File: src/rtl/boot_loader_if.sv
// ---------------------------------------------------------------------------
// boot_loader_if
//   Groups the boot loader's byte-stream input handshake and its
//   instruction-memory write port.
//
//   byteIn    : incoming image byte
//   byteValid : byteIn holds a valid byte
//   byteReady : loader accepts the byte this cycle
//   memWrite  : instruction-memory write strobe, one cycle per word
//   memAddr   : word address of the current write
//   memData   : word being written
//
//   slave  : the boot loader side
//   master : the byte source / memory side (testbench, system glue)
// ---------------------------------------------------------------------------
interface boot_loader_if #(
    parameter int ADDR_WIDTH = 10
);
    logic [7:0]            byteIn;
    logic                  byteValid;
    logic                  byteReady;
    logic                  memWrite;
    logic [ADDR_WIDTH-1:0] memAddr;
    logic [31:0]           memData;

    modport slave (
        input  byteIn,
        input  byteValid,
        output byteReady,
        output memWrite,
        output memAddr,
        output memData
    );

    modport master (
        output byteIn,
        output byteValid,
        input  byteReady,
        input  memWrite,
        input  memAddr,
        input  memData
    );
endinterface

File: src/rtl/boot_loader.sv
// ---------------------------------------------------------------------------
// boot_loader
//   Receives a program image as a byte stream (4-byte little-endian word
//   count N followed by N little-endian 32-bit words) and writes the words
//   into instruction memory starting at address 0. When the whole image is
//   written, `source` tells the instruction-source selector to fetch from
//   instruction memory instead of BIOS. Oversized headers raise `error`.
//
//   clock  : system clock, all state updates on posedge
//   rst    : asynchronous active-low reset
//   start  : single-cycle request to begin a load (ignored mid-load)
//   bus    : byte stream handshake + instruction-memory write port
//   busy   : load in progress (header or payload phase)
//   source : image loaded; held until next start or reset
//   error  : image rejected; held until next start or reset
// ---------------------------------------------------------------------------
module boot_loader #(
    parameter int ADDR_WIDTH = 10,
    parameter int MAX_WORDS  = 1024
) (
    input  logic                clock,
    input  logic                rst,
    input  logic                start,
    boot_loader_if.slave        bus,
    output logic                busy,
    output logic                source,
    output logic                error
);

    typedef enum logic [2:0] {
        IDLE,
        HDR,
        LOAD,
        DONE,
        ERR
    } state_t;

    state_t                state;
    state_t                state_nx;

    logic [1:0]            byte_idx;
    logic [ADDR_WIDTH:0]   word_cnt;
    logic [31:0]           len_q;
    logic [31:0]           asm_q;

    logic                  ready;
    logic                  mem_we;
    logic [ADDR_WIDTH-1:0] mem_addr;
    logic [31:0]           mem_data;

    logic                  hs;
    logic                  word_end;
    logic [4:0]            bit_ofs;
    logic [31:0]           hdr_len;
    logic                  last_word;

    assign hs       = bus.byteValid & ready;
    assign word_end = hs && (byte_idx == 2'd3);
    assign bit_ofs  = {byte_idx, 3'b000};

    // The 4th byte is used straight from the input so the decision and the
    // write happen on the same edge that accepts it.
    assign hdr_len   = {bus.byteIn, len_q[23:0]};
    assign last_word = (32'(word_cnt) == (len_q - 32'd1));

    assign bus.byteReady = ready;
    assign bus.memWrite  = mem_we;
    assign bus.memAddr   = mem_addr;
    assign bus.memData   = mem_data;

    // -----------------------------------------------------------------------
    // State register
    // -----------------------------------------------------------------------
    always_ff @(posedge clock or negedge rst) begin
        if (!rst) begin
            state <= IDLE;
        end else begin
            state <= state_nx;
        end
    end

    // -----------------------------------------------------------------------
    // Next-state logic
    // -----------------------------------------------------------------------
    always_comb begin
        state_nx = state;
        unique case (state)
            IDLE: begin
                if (start) state_nx = HDR;
            end
            HDR: begin
                if (word_end) begin
                    if (hdr_len == 32'd0)
                        state_nx = DONE;
                    else if (hdr_len > 32'(MAX_WORDS))
                        state_nx = ERR;
                    else
                        state_nx = LOAD;
                end
            end
            LOAD: begin
                // Leaving LOAD on the accepting edge of the final byte makes
                // the last write cycle coincide with DONE, so no stray byte
                // can be handshaked after the image ends.
                if (word_end && last_word) state_nx = DONE;
            end
            DONE, ERR: begin
                if (start) state_nx = HDR;
            end
            default: state_nx = IDLE;
        endcase
    end

    // -----------------------------------------------------------------------
    // Output decode
    // -----------------------------------------------------------------------
    always_comb begin
        ready  = 1'b0;
        busy   = 1'b0;
        source = 1'b0;
        error  = 1'b0;
        unique case (state)
            HDR, LOAD: begin
                ready = 1'b1;
                busy  = 1'b1;
            end
            // source waits until the final word's write strobe has retired.
            DONE:    source = ~mem_we;
            ERR:     error  = 1'b1;
            default: ;
        endcase
    end

    // -----------------------------------------------------------------------
    // Datapath: byte index, header length, word assembly, memory write port
    // -----------------------------------------------------------------------
    always_ff @(posedge clock or negedge rst) begin
        if (!rst) begin
            byte_idx <= '0;
            word_cnt <= '0;
            len_q    <= '0;
            asm_q    <= '0;
            mem_we   <= 1'b0;
            mem_addr <= '0;
            mem_data <= '0;
        end else begin
            mem_we <= 1'b0;
            unique case (state)
                IDLE, DONE, ERR: begin
                    if (start) begin
                        byte_idx <= '0;
                        word_cnt <= '0;
                        len_q    <= '0;
                        asm_q    <= '0;
                    end
                end
                HDR: begin
                    if (hs) begin
                        len_q[bit_ofs +: 8] <= bus.byteIn;
                        byte_idx            <= byte_idx + 2'd1;
                    end
                end
                LOAD: begin
                    if (hs) begin
                        asm_q[bit_ofs +: 8] <= bus.byteIn;
                        byte_idx            <= byte_idx + 2'd1;
                        if (byte_idx == 2'd3) begin
                            mem_we   <= 1'b1;
                            mem_addr <= word_cnt[ADDR_WIDTH-1:0];
                            mem_data <= {bus.byteIn, asm_q[23:0]};
                            word_cnt <= word_cnt + 1'b1;
                        end
                    end
                end
                default: ;
            endcase
        end
    end

endmodule
File: src/flat_wrapper.sv
// flat-port wrapper written by rule: the top's interface ports become plain ports
module boot_loader_flat 
#(
    parameter int ADDR_WIDTH = 10,
    parameter int MAX_WORDS  = 1024
)
  (clock, rst, start, busy, source, error, bus_byteIn, bus_byteValid, bus_byteReady, bus_memWrite, bus_memAddr, bus_memData);
  boot_loader_if #(.ADDR_WIDTH(ADDR_WIDTH)) bus_i ();
  input  logic clock;
  input  logic rst;
  input  logic start;
  output logic busy;
  output logic source;
  output logic error;
  input wire logic [$bits(bus_i.byteIn)-1:0] bus_byteIn;
  input wire logic [$bits(bus_i.byteValid)-1:0] bus_byteValid;
  output wire logic [$bits(bus_i.byteReady)-1:0] bus_byteReady;
  output wire logic [$bits(bus_i.memWrite)-1:0] bus_memWrite;
  output wire logic [$bits(bus_i.memAddr)-1:0] bus_memAddr;
  output wire logic [$bits(bus_i.memData)-1:0] bus_memData;
  assign bus_i.byteIn = bus_byteIn;
  assign bus_i.byteValid = bus_byteValid;
  assign bus_byteReady = bus_i.byteReady;
  assign bus_memWrite = bus_i.memWrite;
  assign bus_memAddr = bus_i.memAddr;
  assign bus_memData = bus_i.memData;
  boot_loader #(.ADDR_WIDTH(ADDR_WIDTH), .MAX_WORDS(MAX_WORDS)) u_core (.clock(clock), .rst(rst), .start(start), .bus(bus_i), .busy(busy), .source(source), .error(error));
endmodule
File: config.mk
export PLATFORM = asap7
export DESIGN_NAME = boot_loader_flat
export DESIGN_NICKNAME = d
export VERILOG_FILES = /design/src/rtl/boot_loader_if.sv /design/src/rtl/boot_loader.sv /design/src/flat_wrapper.sv
export SDC_FILE = /design/constraint.sdc
export NUM_CORES = 1
export LEC_CHECK = 0
export ABC_CLOCK_PERIOD_IN_PS = 784
export CAP_MARGIN = 20
export CORE_MARGIN = 1.2
export CORE_UTILIZATION = 60
export CORNER = WC
export CTS_CLUSTER_DIAMETER = 15
export DETAILED_ROUTE_END_ITERATION = 7
export DONT_BUFFER_PORTS = 1
export GPL_ROUTABILITY_DRIVEN = 1
export PLACE_DENSITY_LB_ADDON = 0.25
export SYNTH_ARGS = -nofsm -noshare
export SYNTH_HDL_FRONTEND = slang
export SYNTH_SLANG_ARGS = --single-unit
File: constraint.sdc
# times in ps, capacitances in fF
create_clock -name clock -period 784 [get_ports clock]
set_input_delay 0 -clock clock [delete_from_list [all_inputs] [get_ports clock]]
set_output_delay 0 -clock clock [all_outputs]
set_load 2 [all_outputs]
# After elaboration in Yosys (flattened, before gate mapping)

Cells that the tools add are included.

Flip-flop bits (word level): 123
Input port bits: 12
Output and inout port bits: 47

$add $sub $neg: 4
$lt $le $gt $ge: 1
Equal/unequal tests: 13
Shifts and indexed selects: 2
Multiplexer cells: 26
Bitwise operators: 2
Reduce and logical (&&, ||, !) cells: 15

Operator list:

| cell                   | count |
|---|---|
| $pmux 32 s2            | 2 |
| $mux 32                | 3 |
| $bwmux 32              | 2 |
| $mux 11                | 3 |
| $eq 11x32->1           | 1 |
| $gt 32x11->1 const B   | 1 |
| $logic_not 32->1       | 1 |
| $shift 8x7->32 const A | 1 |
| $shiftx 8x7->32        | 1 |
| $sub 32x1->32 const B  | 1 |
| $pmux 11 s2            | 1 |
| $mux 3                 | 5 |
| $reduce_and 3->1       | 5 |
| $ne 2x1->1 const B     | 7 |
| $add 11x1->11 const B  | 1 |
| $pmux 3 s3             | 1 |
| $neg 5->7              | 1 |
| $eq 3x2->1 const B     | 2 |
| $mux 1                 | 6 |
| $reduce_bool 2->1      | 3 |
| $mux 2                 | 2 |
| $pmux 2 s2             | 1 |
| $reduce_and 4->1       | 1 |
| $eq 3x1->1 const B     | 1 |
| other kinds (9)        | 10 |

# Longest topological paths before layout

Gate-level depths: netlist (run 1).

Word-level depth: 8
Depth in mapped cells: 10
Mapped depth without buffers: 8

# Worst setup path after synthesis (run 1)

OpenSTA, ideal clock, no wires.

Path type: reg2reg
Start: register u_core.len_q[0]
End: register u_core.state[0]
Library setup time: 34.5 ps
Arrival: 529.4 ps
Path slack: 220.0 ps
Cell stages (with the launch flop): 10
Path buffers: 1
Clock period less this slack: 564.0 ps
Cell sequence: DFFASRHQNx1 > AND4x1 > BUFx4f > AND3x1 > AO21x1 > AND5x1 > AND5x1 > AND4x2 > OA221x2 > AO211x2

Cells in the longest elaborated chain, start to end: 5
Elaborated cells on any way between the ends: 9
Those cells by class: 1 x add/sub; 2 x eq/ne; 3 x mux; 3 x reduce/logical

RTL lines:

| item                            | line               | source |
|---|---|---|
| start, declared                 | boot_loader.sv:43  | `logic [31:0] len_q;` |
| start signal, assigned by index | boot_loader.sv:159 | `len_q[bit_ofs +: 8] <= bus.byteIn;` |
| $sub 32x1->32                   | boot_loader.sv:64  | `assign last_word = (32'(word_cnt) == (len_q - 32'd1));` |
| $eq 11x32->1                    | boot_loader.sv:64  |  |
| $logic_and 1x1->1               | boot_loader.sv:105 | `if (word_end && last_word) state_nx = DONE;` |
| $ne 2x1->1 (no line)            | --                 |  |
| $reduce_and 3->1 (no line)      | --                 |  |
| end signal, assigned            | boot_loader.sv:78  | `state <= state_nx;` |
| end, declared                   | boot_loader.sv:38  | `state_t state;` |

Several ways; a longest one is shown, not always the timed one. The select of a mux whose other input is x is not followed.
A chain may end at the register's enable or synchronous reset.

# Worst setup path after layout (run 1)

Ends and elaborated chain as after synthesis.

==> run summary, run 1 <==
Hold timing on the final database bottoms out at a slack of 5.63 ps. The share of Yosys cell area claimed by the top area cell type came out at 47.5%. The sort of element at the start of the critical path was a flip-flop. The run gives 0 ps as the final-layout setup total negative slack. The logs give 61.4% for the starting utilization of the core area and 218 sq um for the area enclosed by the die boundary. The tools report the relative max-transition margin as 22.2%. The run gives 0 as the number of buffers inserted to repair setup after CTS. Launch instance of the worst min-delay path: bus_byteIn[0]. The first detailed-routing pass took 4 iterations.

In this run the core area contains 45 standard-cell rows. The data required time at the worst endpoint is 873 ps. Summing all multi-input logic gate instances after layout gives 38.8 sq um. In the layout the commonest cells are DFFASRHQNx1 (115), TIEHIx1 (115), INVx1 (93).

The cell at the root of the clock tree was BUFx4. The congestion estimate from routability-driven global placement came to 0.557. For the number of top-level pins, the log shows 59.

For this run, the total global-route usage over all layers was measured as 10.8%. TritonCTS built the clock tree. Setup repair after global routing left no endpoint under its margin. Maximum clock path buffer count: 2. From synthesis to final layout, the design area changed by 13.6%. The final route contains 6377 vias. Summed over all nets, wire length on M4 after detailed routing comes to 270 um.

The cell area after placement is 94.6 sq um, and the number of distinct library cells after synthesis is 40. The vias per cell was 7.36; the clock insertion delay at the later pin of the skew report was 122 ps. Worst vdd rail ir drop: 0.00317 V. The final critical-path share of the clock period came out at 84.5%. Once routing completed, OpenROAD measured the worst setup slack at 121 ps.

The total area inside the core boundary comes to 150 sq um. In this run the worst setup path begins at u_core.len_q[0]. In this run the tool buffered the top-level ports with 0 buffer cells. The kind of capture point of the worst setup path is a flip-flop.

Detailed placement finished with a half-perimeter wire length of 1240 um. The top cell type by total area after synthesis is DFFASRHQNx1. The tools report the via count of the first global-routing pass as 5688. The run finished with clean final reports. The tools report the total length of routed M3 wires as 946 um.

Average detailed-routed wire length per instance: 2.15 um. The post-placement setup slack came out at 135 ps. The proportion of synthesized chip area in sequential cells is 47.5%, and the share of final-layout standard cells stronger than drive strength 1 is 28.1%. In this run the worst hold path is classified as in2reg.

Counting I/O delays and the setup requirement, the final critical path takes 663 ps. 0 antenna diodes ended up in the layout. From left edge to right edge, the die measures 14.8 um. Averaged over all synthesized cells, the footprint is 0.145 sq um. The final routed wirelength across all metal layers was 1860 um; the number of standard cells after synthesis was 635. The maximum fanout encountered on the critical timing path works out to 13. The layout has 768 filler cells.

Summing all non-filler instances in the final layout gives an area of 104 sq um. In the final design database the tool counted 775 nets. The sequential standard cell area was 43.6 sq um; the achievable clock frequency was 1.51 GHz.

After clock tree synthesis, the clock-pin slew on the worst setup and hold paths is 21 ps. Counting flops and latches in the post-synthesis netlist gives 115. After synthesis, the cell types taking the most area are DFFASRHQNx1 (47%), OA21x2 (6.3%), BUFx2 (4.8%).

The clock tree synthesis step divided the H-tree into 4 levels. After the first detailed-routing iteration, the DRC count stood at 153. The run gives 0 as the count of final max-slew check failures. The count of max-cap constraint violations is 0, and the total power divided by cell area is 8200 nW/um^2.

The logs give 0 for the overall overflow remaining after global route and 17 for the number of clock buffers inserted by TritonCTS. The first-pass GRT wire length was 2950 um; the total of hold buffers inserted after clock tree synthesis was 56. The mapped netlist covers 91.8 sq um.

In this run the static leakage power is 1050 nW. The run gives 752 ps as the arrival time of data at the critical path endpoint. Die outline height: 14.8 um.

The total of warnings raised by yosys is 1. Launch instance of the worst register-to-register path: u_core.len_q[0]. The detail route stage leaves a number of antenna-violating nets equal to 0. The slew of the pin with the lowest slew margin was 249 ps; the clock tree skew after final layout was 7.05 ps. The critical path is of the reg2reg type. The tools report the final number of hold-violating endpoints as 0. For the number of sinks handled by clock tree synthesis, the log shows 115.

The maximum number of pins on one net before global-route repair was 116; the detailed-route DRC error count was 0. The run gives 0 as the count of final setup violators. After detailed routing, the wire length on M2 is 579 um.
-- cell type report --
type / instances / share of cell area (%)
Inverter: 95 / 4.03
Clock buffer: 26 / 4.53
Clock inverter: 6 / 0.461
Tap cell: 90 / 2.52
Timing Repair Buffer: 63 / 4.67
Sequential cell: 115 / 41.8
Tie cell: 115 / 4.82
Multi-Input combinational cell: 356 / 37.2
-- per-layer routing --
layer  up-vias  part of all wire, %  GRT usage (%)
M1        2291                    -              -
M2        3492                   31           24.0
M3         516                   51           22.5
M4          76                   15           3.68
M5           2                  3.4           2.59
M6           0                0.054              0
M7           -                    0              0
-- cells in the mapped netlist, drive strengths merged --
library cell	count
XNOR2	11
OR4	4
NOR2	13
AND2	18
BUF	68
TIEHI	1
AOI21	6
OR2	5
OA31	1
OR5	3
AO22	1
NAND3	4
XOR2	10
AOI211	2
AND5	16
AOI22	1
AO32	36
OA221	1
OAI21	28
AO211	1
DFFASRHQN	115
NAND2	45
AO31	2
AO21	31
OA21	57
INV	95
OA211	4
AND3	31
AND4	18
OR3	7
-- logic make-up (layout without fill, tap and decap cells) --
group | after synthesis | after routing | synth area share (%)
buffers and inverters | 163 | 190 | 10.2
AOI/OAI and AO/OA | 171 | 171 | 20.6
xor gates and xnor gates | 21 | 21 | 3.68
DFF | 115 | 115 | 47.5
and+or+nand+nor | 164 | 164 | 17.9
other | 1 | 115 | 0.0476
-- worst max-delay path: stages, from the launching register on --
cell and delay [ps]:
DFFASRHQNx1 119, AND4x1 127, AND5x1 99, AO21x1 40, AND4x1 48, AND5x1 61
AND4x2 63, OA221x2 37, AO211x2 32
-- sequential cells by signal, indices dropped and copies added, names as in the netlist --
name                 cells
u_core.asm_q            24
u_core.len_q            32
u_core.bus.memWrite      1
u_core.byte_idx          2
u_core.state             3
u_core.bus.memAddr      10
u_core.bus.memData      32
u_core.word_cnt         11
-- worst paths after layout --
path | to | cells past startpoint | slack (ps)
worst max-delay path | u_core.state[0] | 8 | 121
worst min-delay path | u_core.asm_q[0] | 4 | 6
worst max register to register | u_core.state[0] | 8 | 121
worst min register to register | u_core.bus.memAddr[0] | 1 | 94
max in group asynchronous | u_core.len_q[19] | 5 | 686
min in group asynchronous | u_core.bus.memData[8] | 5 | 7
-- per-stage QoR --
stage	power, mW	utilization, %	instances
2_1_floorplan	0.661	-	749
3_5_place_dp	0.683	63.2	775
5_1_grt	0.883	69.7	866
3_3_place_gp	0.677	63.2	775
6_report	0.855	69.7	866
4_1_cts	0.851	69.6	863
-- power breakdown --
part	switching [mW]	internal, mW
Combinational	0.232	0.237
Sequential	0.0438	0.188
Clock	0.0553	0.0983
Total	0.331	0.523
Note: power is estimated with default switching activity, not from simulation.
==> run 2: changes to the inputs <==
--- a/config.mk
+++ b/config.mk
@@ -5,7 +5,8 @@
 export SDC_FILE = /design/constraint.sdc
 export NUM_CORES = 1
 export LEC_CHECK = 0
-export ABC_CLOCK_PERIOD_IN_PS = 784
+export ABC_AREA = 1
+export ABC_CLOCK_PERIOD_IN_PS = 650
 export CAP_MARGIN = 20
 export CORE_MARGIN = 1.2
 export CORE_UTILIZATION = 60
==> constraint.sdc (replaced) <==
# times in ps, capacitances in fF
create_clock -name clock -period 650 [get_ports clock]
set_input_delay 0 -clock clock [delete_from_list [all_inputs] [get_ports clock]]
set_output_delay 0 -clock clock [all_outputs]
set_load 2 [all_outputs]
==> run 2 against run 1 <==
Net effect: hold slack lost 1.8 ps; sequential share of layout area is 3.9 points lower; register-to-register slack worse by 85 ps; largest power group unchanged; first-iteration DRC count is 92% higher.
==> run summary, run 2 <==
The run gives 3410 um (+15%) as the first-pass GRT wire length. From synthesis to final layout, the design area changed by 11.9%. The run gives 0 (unchanged) as the overall overflow remaining after global route.

The async set or reset register ratio after synthesis is 100% (unchanged). The average detailed-routed wire length per instance is 2.09 um (-2.7%), and the achievable clock frequency is 1.63 GHz (+8.0%). The most repeated cell in the gate-level netlist after synthesis was INVx1. For the clock tree skew after final layout, the log shows 8.01 ps (+0.958 ps).

The count of final setup violators was 0 (unchanged). For the total track usage, the log shows 10.9% (+0.10 points). The logs give 0 (unchanged) for the detailed-route DRC error count and 21.4% (-0.80 points) for the relative max-transition margin. Total area of multi-input combinational cells: 46.0 sq um (+18%).

Half-perimeter wire length after detailed placement: 1550 um (+25%). Arrival time of data at the critical path endpoint: 703 ps (-49 ps). The proportion of synthesized chip area in sequential cells is 42.4% (-5.1 points), and the area enclosed by the die boundary is 240 sq um (+10%). For the total standard cell area after synthesis, the log shows 103 sq um (+12%). For the number of filler cells placed in the layout, the log shows 828 (+7.8%). Adder-cell share of the synthesized area: 0% (unchanged). The total power divided by cell area was 9640 nW/um^2 (+18%). The xor-xnor portion of the synthesized cell area was 3.43% (-0.25 points). The post-synthesis sequential element count is 115 (unchanged).

The number of clock buffers inserted by TritonCTS was 17 (unchanged). The final-layout worst hold slack is 3.84 ps (-1.79 ps). The simple logic cell fraction of the synthesized area is 24.1% (+6.2 points), and the maximum clock path buffer count is 2 (unchanged). The run gives 43.6 sq um (unchanged) as the sequential standard cell area. The run gives 2150 um (+15%) as the final routed wirelength across all metal layers.

The tools report the clock insertion delay at the later pin of the skew report as 123 ps (about the same). The most used flip-flop cell after synthesis is DFFASRHQNx1. Synthesized area per cell: 0.127 sq um (-12%).

For the final-layout setup total negative slack, the log shows 0 ps (unchanged). Number of top-level pins: 59 (unchanged). For the starting utilization of the core area, the log shows 62.3% (+0.90 points). Commonest non-fill, non-tap cell in the layout: INVx1. The maximum number of pins on one net before global-route repair is 116 (unchanged). The maximum level of the CTS H-tree was 4 (unchanged). Worst vdd rail ir drop: 0.00419 V (+32%). TritonCTS built the clock tree. The logs give 933 (+20%) for the number of nets in the layout and 6774 (+19%) for the via count of the first global-routing pass. The die outline height is 15.5 um (+4.9%), and the register clock-pin slew on the reported worst setup and hold paths is 22 ps (about the same).

In this run the critical register-to-register path is launched from u_core.len_q[0]. Of all cell types, the one taking the most synthesized area is DFFASRHQNx1. The count of final max-slew check failures came out at 0 (unchanged).

The commonest cells after synthesis are INVx1 (154), DFFASRHQNx1 (115), BUFx2 (88). The data required time at the worst endpoint was 739 ps (-134 ps). The kind of critical path is reg2reg. Final weighted congestion in routability-driven placement: 0.585 (+5.1%). The critical path starts at u_core.len_q[0]. The share of final-layout standard cells stronger than drive strength 1 works out to 18.2% (-9.9 points).

The post-synthesis compound-gate area fraction came out at 17.1% (-3.5 points). The maximum fanout encountered on the critical timing path was 8 (-5). The run gives 0 (unchanged) as the number of buffers inserted to repair setup after CTS.

The logs give 7375 (+16%) for the detailed-route via count and 294 (+92%) for the iteration-0 DRC count of the detailed router. The slew of the pin with the lowest slew margin is 252 ps (+2.56 ps). The worst setup path is captured at a flip-flop.

The tools report the number of standard cells after synthesis as 807 (+27%). The min-delay analysis places its worst path in the category in2async. The cell area after layout is 115 sq um (+10%). The number of antenna-violating nets in the routed design came out at 0 (unchanged). The run finished with clean final reports.

The final number of hold-violating endpoints was 0 (unchanged). Setup repair after global routing left no endpoint under its margin. The number of distinct library cells after synthesis was 27 (-33%).

The final critical-path share of the clock period came out at 94.4% (+9.9 points). The main combinational cell family by area after synthesis is simple AND/OR/NAND/NOR gates. The count of input and output buffers was 0 (unchanged). The logs give 0 (unchanged) for the count of max-cap constraint violations and 1 (unchanged) for the total of warnings raised by yosys. The total of hold buffers inserted after clock tree synthesis is 52 (-7.1%), and the standard-cell row count is 47 (+4.4%). The number of detailed-route iterations in the first pass came out at 5 (+1). The cell at the root of the clock tree is BUFx4.

Share of Yosys cell area claimed by the top area cell type: 42.4% (-5.1 points). The cell area after placement is 106 sq um (+12%). After synthesis, the cell types taking the most area are DFFASRHQNx1 (42%), AO32x1 (6.8%), INVx1 (6.5%). The top cell types in the final layout, fill and taps aside, are INVx1 (153), DFFASRHQNx1 (115), TIEHIx1 (115). The number of sinks handled by clock tree synthesis is 115 (unchanged), and the antenna diode instance count is 0 (unchanged).

The clock period minus final worst setup slack works out to 614 ps (-49.2 ps). The vias per cell came out at 7.17 (-2.6%). The run gives 165 sq um (+10%) as the area of the core region. The horizontal die dimension came out at 15.5 um (+4.9%).

Sort of element at the start of the critical path: a flip-flop. For the static leakage, the log shows 1120 nW (+5.7%).
run 2: layer usage:
| layer | up-vias | routed length [um] | track usage, % |
|---|---|---|---|
| M7 | - | 0 | 0 |
| M6 | 0 | 0 | 0 |
| M5 | 0 | 67 | 2.93 |
| M4 | 80 | 282 | 2.85 |
| M3 | 657 | 1120 | 23.4 |
| M2 | 3965 | 676 | 23.9 |
| M1 | 2673 | - | - |
run 2: layout make-up:
| cell class | count | share of cell area, % |
|---|---|---|
| clock buffer | 21 | 3.61 |
| clock inverter | 11 | 1.30 |
| inverter | 156 | 5.98 |
| multi-input combinational | 447 | 39.9 |
| sequential | 115 | 37.9 |
| tap | 94 | 2.38 |
| tie | 115 | 4.37 |
| timing repair buffer | 69 | 4.60 |
run 2: cell families (layout without fill, tap and decap cells):
family,after synthesis,in the layout
AO/OA/AOI/OAI,166,166
AND/OR/NAND/NOR,259,259
flip-flops,115,115
other,1,115
XOR/XNOR,22,22
buffers and inverters,244,257
run 2: final timing paths:
path                                         endpoint  slack (ps)  depth (start not counted)
worst min-delay path            u_core.bus.memData[2]           4                          5
worst max register to register        u_core.state[2]          36                         13
worst max-delay path                  u_core.state[2]          36                         13
min in group clock                    u_core.asm_q[8]           6                          4
max in group asynchronous       u_core.bus.memAddr[1]         551                          5
worst min register to register       u_core.asm_q[23]         101                          2
run 2: critical path, cell delays in order, from the launching register on:
cell         delay (ps)
DFFASRHQNx1         122
NAND2x2              59
NOR2x2               54
NAND2x2              52
NOR2x2               41
INVx3                20
NOR2x1               17
XOR2x2               55
AOI21x1              15
NAND2x1              32
NOR2x2               25
AOI21x1              35
NAND2x1              31
NAND2x2              19
run 2: report_power, final:
group	internal, mW	total (mW)	switching, mW
Clock	0.112	0.188	0.0758
Combinational	0.280	0.730	0.449
Sequential	0.165	0.193	0.0276
Total	0.556	1.11	0.553
run 2: per-stage QoR:
stage / utilization (%) / setup WS [ps] / total power [mW] / cells
3_5_place_dp: 63.9 / 40.3 / 0.906 / 944
4_1_cts: 69.7 / 36.3 / 1.11 / 1028
6_report: 69.7 / 36.4 / 1.11 / 1028
5_1_grt: 69.7 / 14.9 / 1.15 / 1028
2_1_floorplan: - / 71.5 / 0.854 / 921
3_3_place_gp: 63.9 / 53.3 / 0.894 / 944
==> run 3: changes to the inputs <==
--- a/config.mk
+++ b/config.mk
@@ -6,7 +6,7 @@
 export NUM_CORES = 1
 export LEC_CHECK = 0
 export ABC_AREA = 1
-export ABC_CLOCK_PERIOD_IN_PS = 650
+export ABC_CLOCK_PERIOD_IN_PS = 674
 export CAP_MARGIN = 20
 export CORE_MARGIN = 1.2
 export CORE_UTILIZATION = 60
==> constraint.sdc (replaced) <==
# times in ps, capacitances in fF
create_clock -name clock -period 674 [get_ports clock]
set_input_delay 0 -clock clock [delete_from_list [all_inputs] [get_ports clock]]
set_output_delay 0 -clock clock [all_outputs]
set_load 2 [all_outputs]
==> run 3 against run 2 <==
Net effect: utilization up 0.42 points; register-to-register slack better by 6 ps; die area unchanged; power down 3.1%; largest power group unchanged; largest cell class unchanged; hold slack better by 1.9 ps; critical path depth unchanged; maximum frequency down 2.8%.
==> run summary, run 3 (synthesized netlist as in run 2, its figures left out) <==
First-pass GRT wire length: 3480 um (+2.1%). The number of sinks handled by clock tree synthesis came out at 115 (unchanged). The switching share of power is 50.4% (+0.58 points), and the iteration-0 DRC count of the detailed router is 279 (-5.1%). Slowest cell on the critical path: DFFASRHQNx1. The share of final-layout standard cells stronger than drive strength 1 is 17.8% (-0.44 points). Vias per cell: 7.15 (-0.30%).

The tools report the part of the power in registers as 17.5% (+0.2 points). The commonest non-fill, non-tap cell in the layout is INVx1. In this run the worst hold path is classified as in2reg.

The die outline height came out at 15.5 um (unchanged). The overall overflow remaining after global route is 0 (unchanged). The standard-cell row count is 47 (unchanged). The number of buffer and inverter instances along the worst setup path works out to 1 (unchanged).

For the clock network fraction of design power, the log shows 17.1% (+0.2 points). The logs give 0 (unchanged) for the antenna diode instance count and 6701 (-1.1%) for the via count of the first global-routing pass. The tools report the final number of hold-violating endpoints as 0 (unchanged). The run gives 0 (unchanged) as the count of final max-slew check failures. Total power divided by cell area: 9290 nW/um^2 (-3.7%). The maximum single-stage delay on the critical path was 131 ps (+9 ps); the number of cell instances on the worst register-to-register path was 13 (unchanged). CTS placed an instance of BUFx4 at the clock tree root. The register clock-pin slew on the reported worst setup and hold paths was 24 ps (+3 ps); the count of final setup violators was 0 (unchanged).

The maximum clock path buffer count is 2 (unchanged). Setup slack of the most critical reg-to-reg path: 43 ps (+6 ps). The total design power was 1.08 mW (-3.1%). The logs give 0.00404 V (-3.6%) for the worst vdd rail ir drop and 0.590 (+0.73%) for the final weighted congestion in routability-driven placement. The run finished with clean final reports. The sort of element at the start of the critical path is a flip-flop. The detailed-route via count was 7317 (-0.79%); the clock insertion delay at the later pin of the skew report was 126 ps (+2 ps). The path with the worst hold slack has its endpoint at u_core.word_cnt[10]. The tools report the proportion of power drawn by combinational gates as 65.4% (-0.3 points).

The tools report the number of clock buffers inserted by TritonCTS as 17 (unchanged). In the layout the commonest cells are INVx1 (153), DFFASRHQNx1 (115), TIEHIx1 (115). The internal power of the cells was 533 uW (-4.2%).

The number of filler cells placed in the layout is 773 (-6.6%). The worst hold path passes through 6 cells. Static leakage: 1110 nW (-0.68%). The run gives 4 (unchanged) as the maximum level of the CTS H-tree. The maximum fanout encountered on the critical timing path was 8 (unchanged); the data required time at the worst endpoint was 765 ps (+25 ps). For the starting utilization of the core area, the log shows 62.3% (unchanged). The area growth from synthesis to layout is 12.6%. The startpoint identified for the worst register-to-register timing path is u_core.len_q[1]. The tools report the maximum number of pins on one net before global-route repair as 116 (unchanged). The total track usage came out at 11.3% (+0.35 points).

The number of top-level pins was 59 (unchanged). The clock period minus final worst setup slack is 631 ps (+17.6 ps). The cell area after layout is 116 sq um (+0.61%). STA classifies the critical path endpoint as a flip-flop.

The number of nets in the layout was 928 (-0.54%); the final-layout setup total negative slack was 0 ps (unchanged). TritonCTS built the clock tree. The number of detailed-route iterations in the first pass is 4 (-1). Launch instance of the worst min-delay path: start.

Grouping stages by cell kind, the critical path spends the most delay in simple AND/OR/NAND/NOR gates. The count of input and output buffers works out to 0 (unchanged). The run gives 1560 um (+0.47%) as the half-perimeter wire length after detailed placement. The run gives 240 sq um (unchanged) as the area enclosed by the die boundary. The final critical-path share of the clock period was 93.7% (-0.74 points); the arrival time of data at the critical path endpoint was 722 ps (+19 ps).

The number of antenna-violating nets in the routed design was 0 (unchanged); the average detailed-routed wire length per instance was 2.15 um (+3.0%). The run gives 1.58 GHz (-2.8%) as the achievable clock frequency. The run gives 542 uW (-2.0%) as the net load switching power. The logs give 105 sq um (-0.36%) for the cell area after placement and 8.48 ps (+0.471 ps) for the clock tree skew after final layout. The slew of the pin with the lowest slew margin was 252 ps (+0.00447 ps).

The area of the core region is 165 sq um (unchanged), and the count of max-cap constraint violations is 0 (unchanged). For the detailed-route DRC error count, the log shows 0 (unchanged). The kind of critical path was reg2reg.

The final routed wirelength across all metal layers was 2200 um (+2.5%); the horizontal die dimension was 15.5 um (unchanged). The worst register-to-register path ends at u_core.state[2]. Setup repair after global routing left no endpoint under its margin.

For the relative max-transition margin, the log shows 21.4% (about the same). Traced cell by cell, the critical path runs through NAND2x2 -> NOR2x2 -> NAND2x2 -> NOR2x2 -> INVx3 -> NOR2x1 -> XOR2x2 -> AOI21x1 -> NAND2x1 -> NOR2x2 -> AOI21x1 -> NAND2x1 -> NAND2x2.
-- run 3: changes by cell type in the layout (fill, tap and decap cells not counted), sizes merged --
cell,before,now
BUF,90,84
CKINVDC,2,7
INV,165,161
-- run 3: what timing repair did --
item	in CTS	in global routing
hold buffers	52	0
setup buffers	0	0
hold endpoints to repair	190	0
-- run 3: final cells by class --
type                    count  area [sq um]  area share (%)
multi-input cells         447          46.0            39.7
well taps                  94          2.74            2.37
inverters                 156          6.88            5.94
repair buffers             64          4.91            4.24
flip-flops and latches    115          43.6            37.6
tie cells                 115          5.03            4.34
clock inverters            12          2.76            2.38
clock buffers              20          3.98            3.44
-- run 3: per-layer routing --
layer | wire length, um | vias up | GRT usage, %
M7 | 0 | - | 0
M2 | 674 | 3968 | 24.1
M1 | - | 2663 | -
M5 | 74 | 0 | 3.06
M4 | 278 | 81 | 3.20
M6 | 0 | 0 | 0
M3 | 1180 | 605 | 24.3
-- run 3: worst reg2reg max path: stages, from the launching register on --
cell and delay [ps]:
DFFASRHQNx1 131, NAND2x2 59, NOR2x2 55, NAND2x2 54
NOR2x2 42, INVx3 20, NOR2x1 18, XOR2x2 56
AOI21x1 16, NAND2x1 33, NOR2x2 26, AOI21x1 35
NAND2x1 30, NAND2x2 20
-- run 3: through the flow --
stage          worst slack [ps]  util (%)  std cells  hold WS (ps)
2_1_floorplan              95.5         -        921         -28.2
3_3_place_gp               71.2      63.7        939         -23.5
3_5_place_dp               54.3      63.7        939         -23.6
4_1_cts                    46.7      70.2       1023       0.00987
5_1_grt                    24.1      70.2       1023          3.54
6_report                   42.8      70.2       1023          5.75
-- run 3: worst max-delay path by stage --
stage                     from         endpoint  slack, ps  cells past startpoint
6_report       u_core.len_q[1]  u_core.state[2]         43                     13
2_1_floorplan  u_core.len_q[1]  u_core.state[0]         95                     13
3_5_place_dp   u_core.len_q[1]  u_core.state[2]         54                     13
4_1_cts        u_core.len_q[1]  u_core.state[2]         47                     13
3_3_place_gp   u_core.len_q[1]  u_core.state[0]         71                     13
5_1_grt        u_core.len_q[1]  u_core.state[2]         24                     13
-- run 3: power by group through the flow --
| stage | clock network [mW] | logic, mW | registers (mW) |
|---|---|---|---|
| after global placement | 0 | 0.670 | 0.190 |
| after detailed placement | 0 | 0.682 | 0.191 |
| final | 0.184 | 0.703 | 0.188 |
| after CTS | 0.185 | 0.698 | 0.188 |
| after global routing | 0.191 | 0.735 | 0.191 |
| after floorplan | 0 | 0.638 | 0.186 |
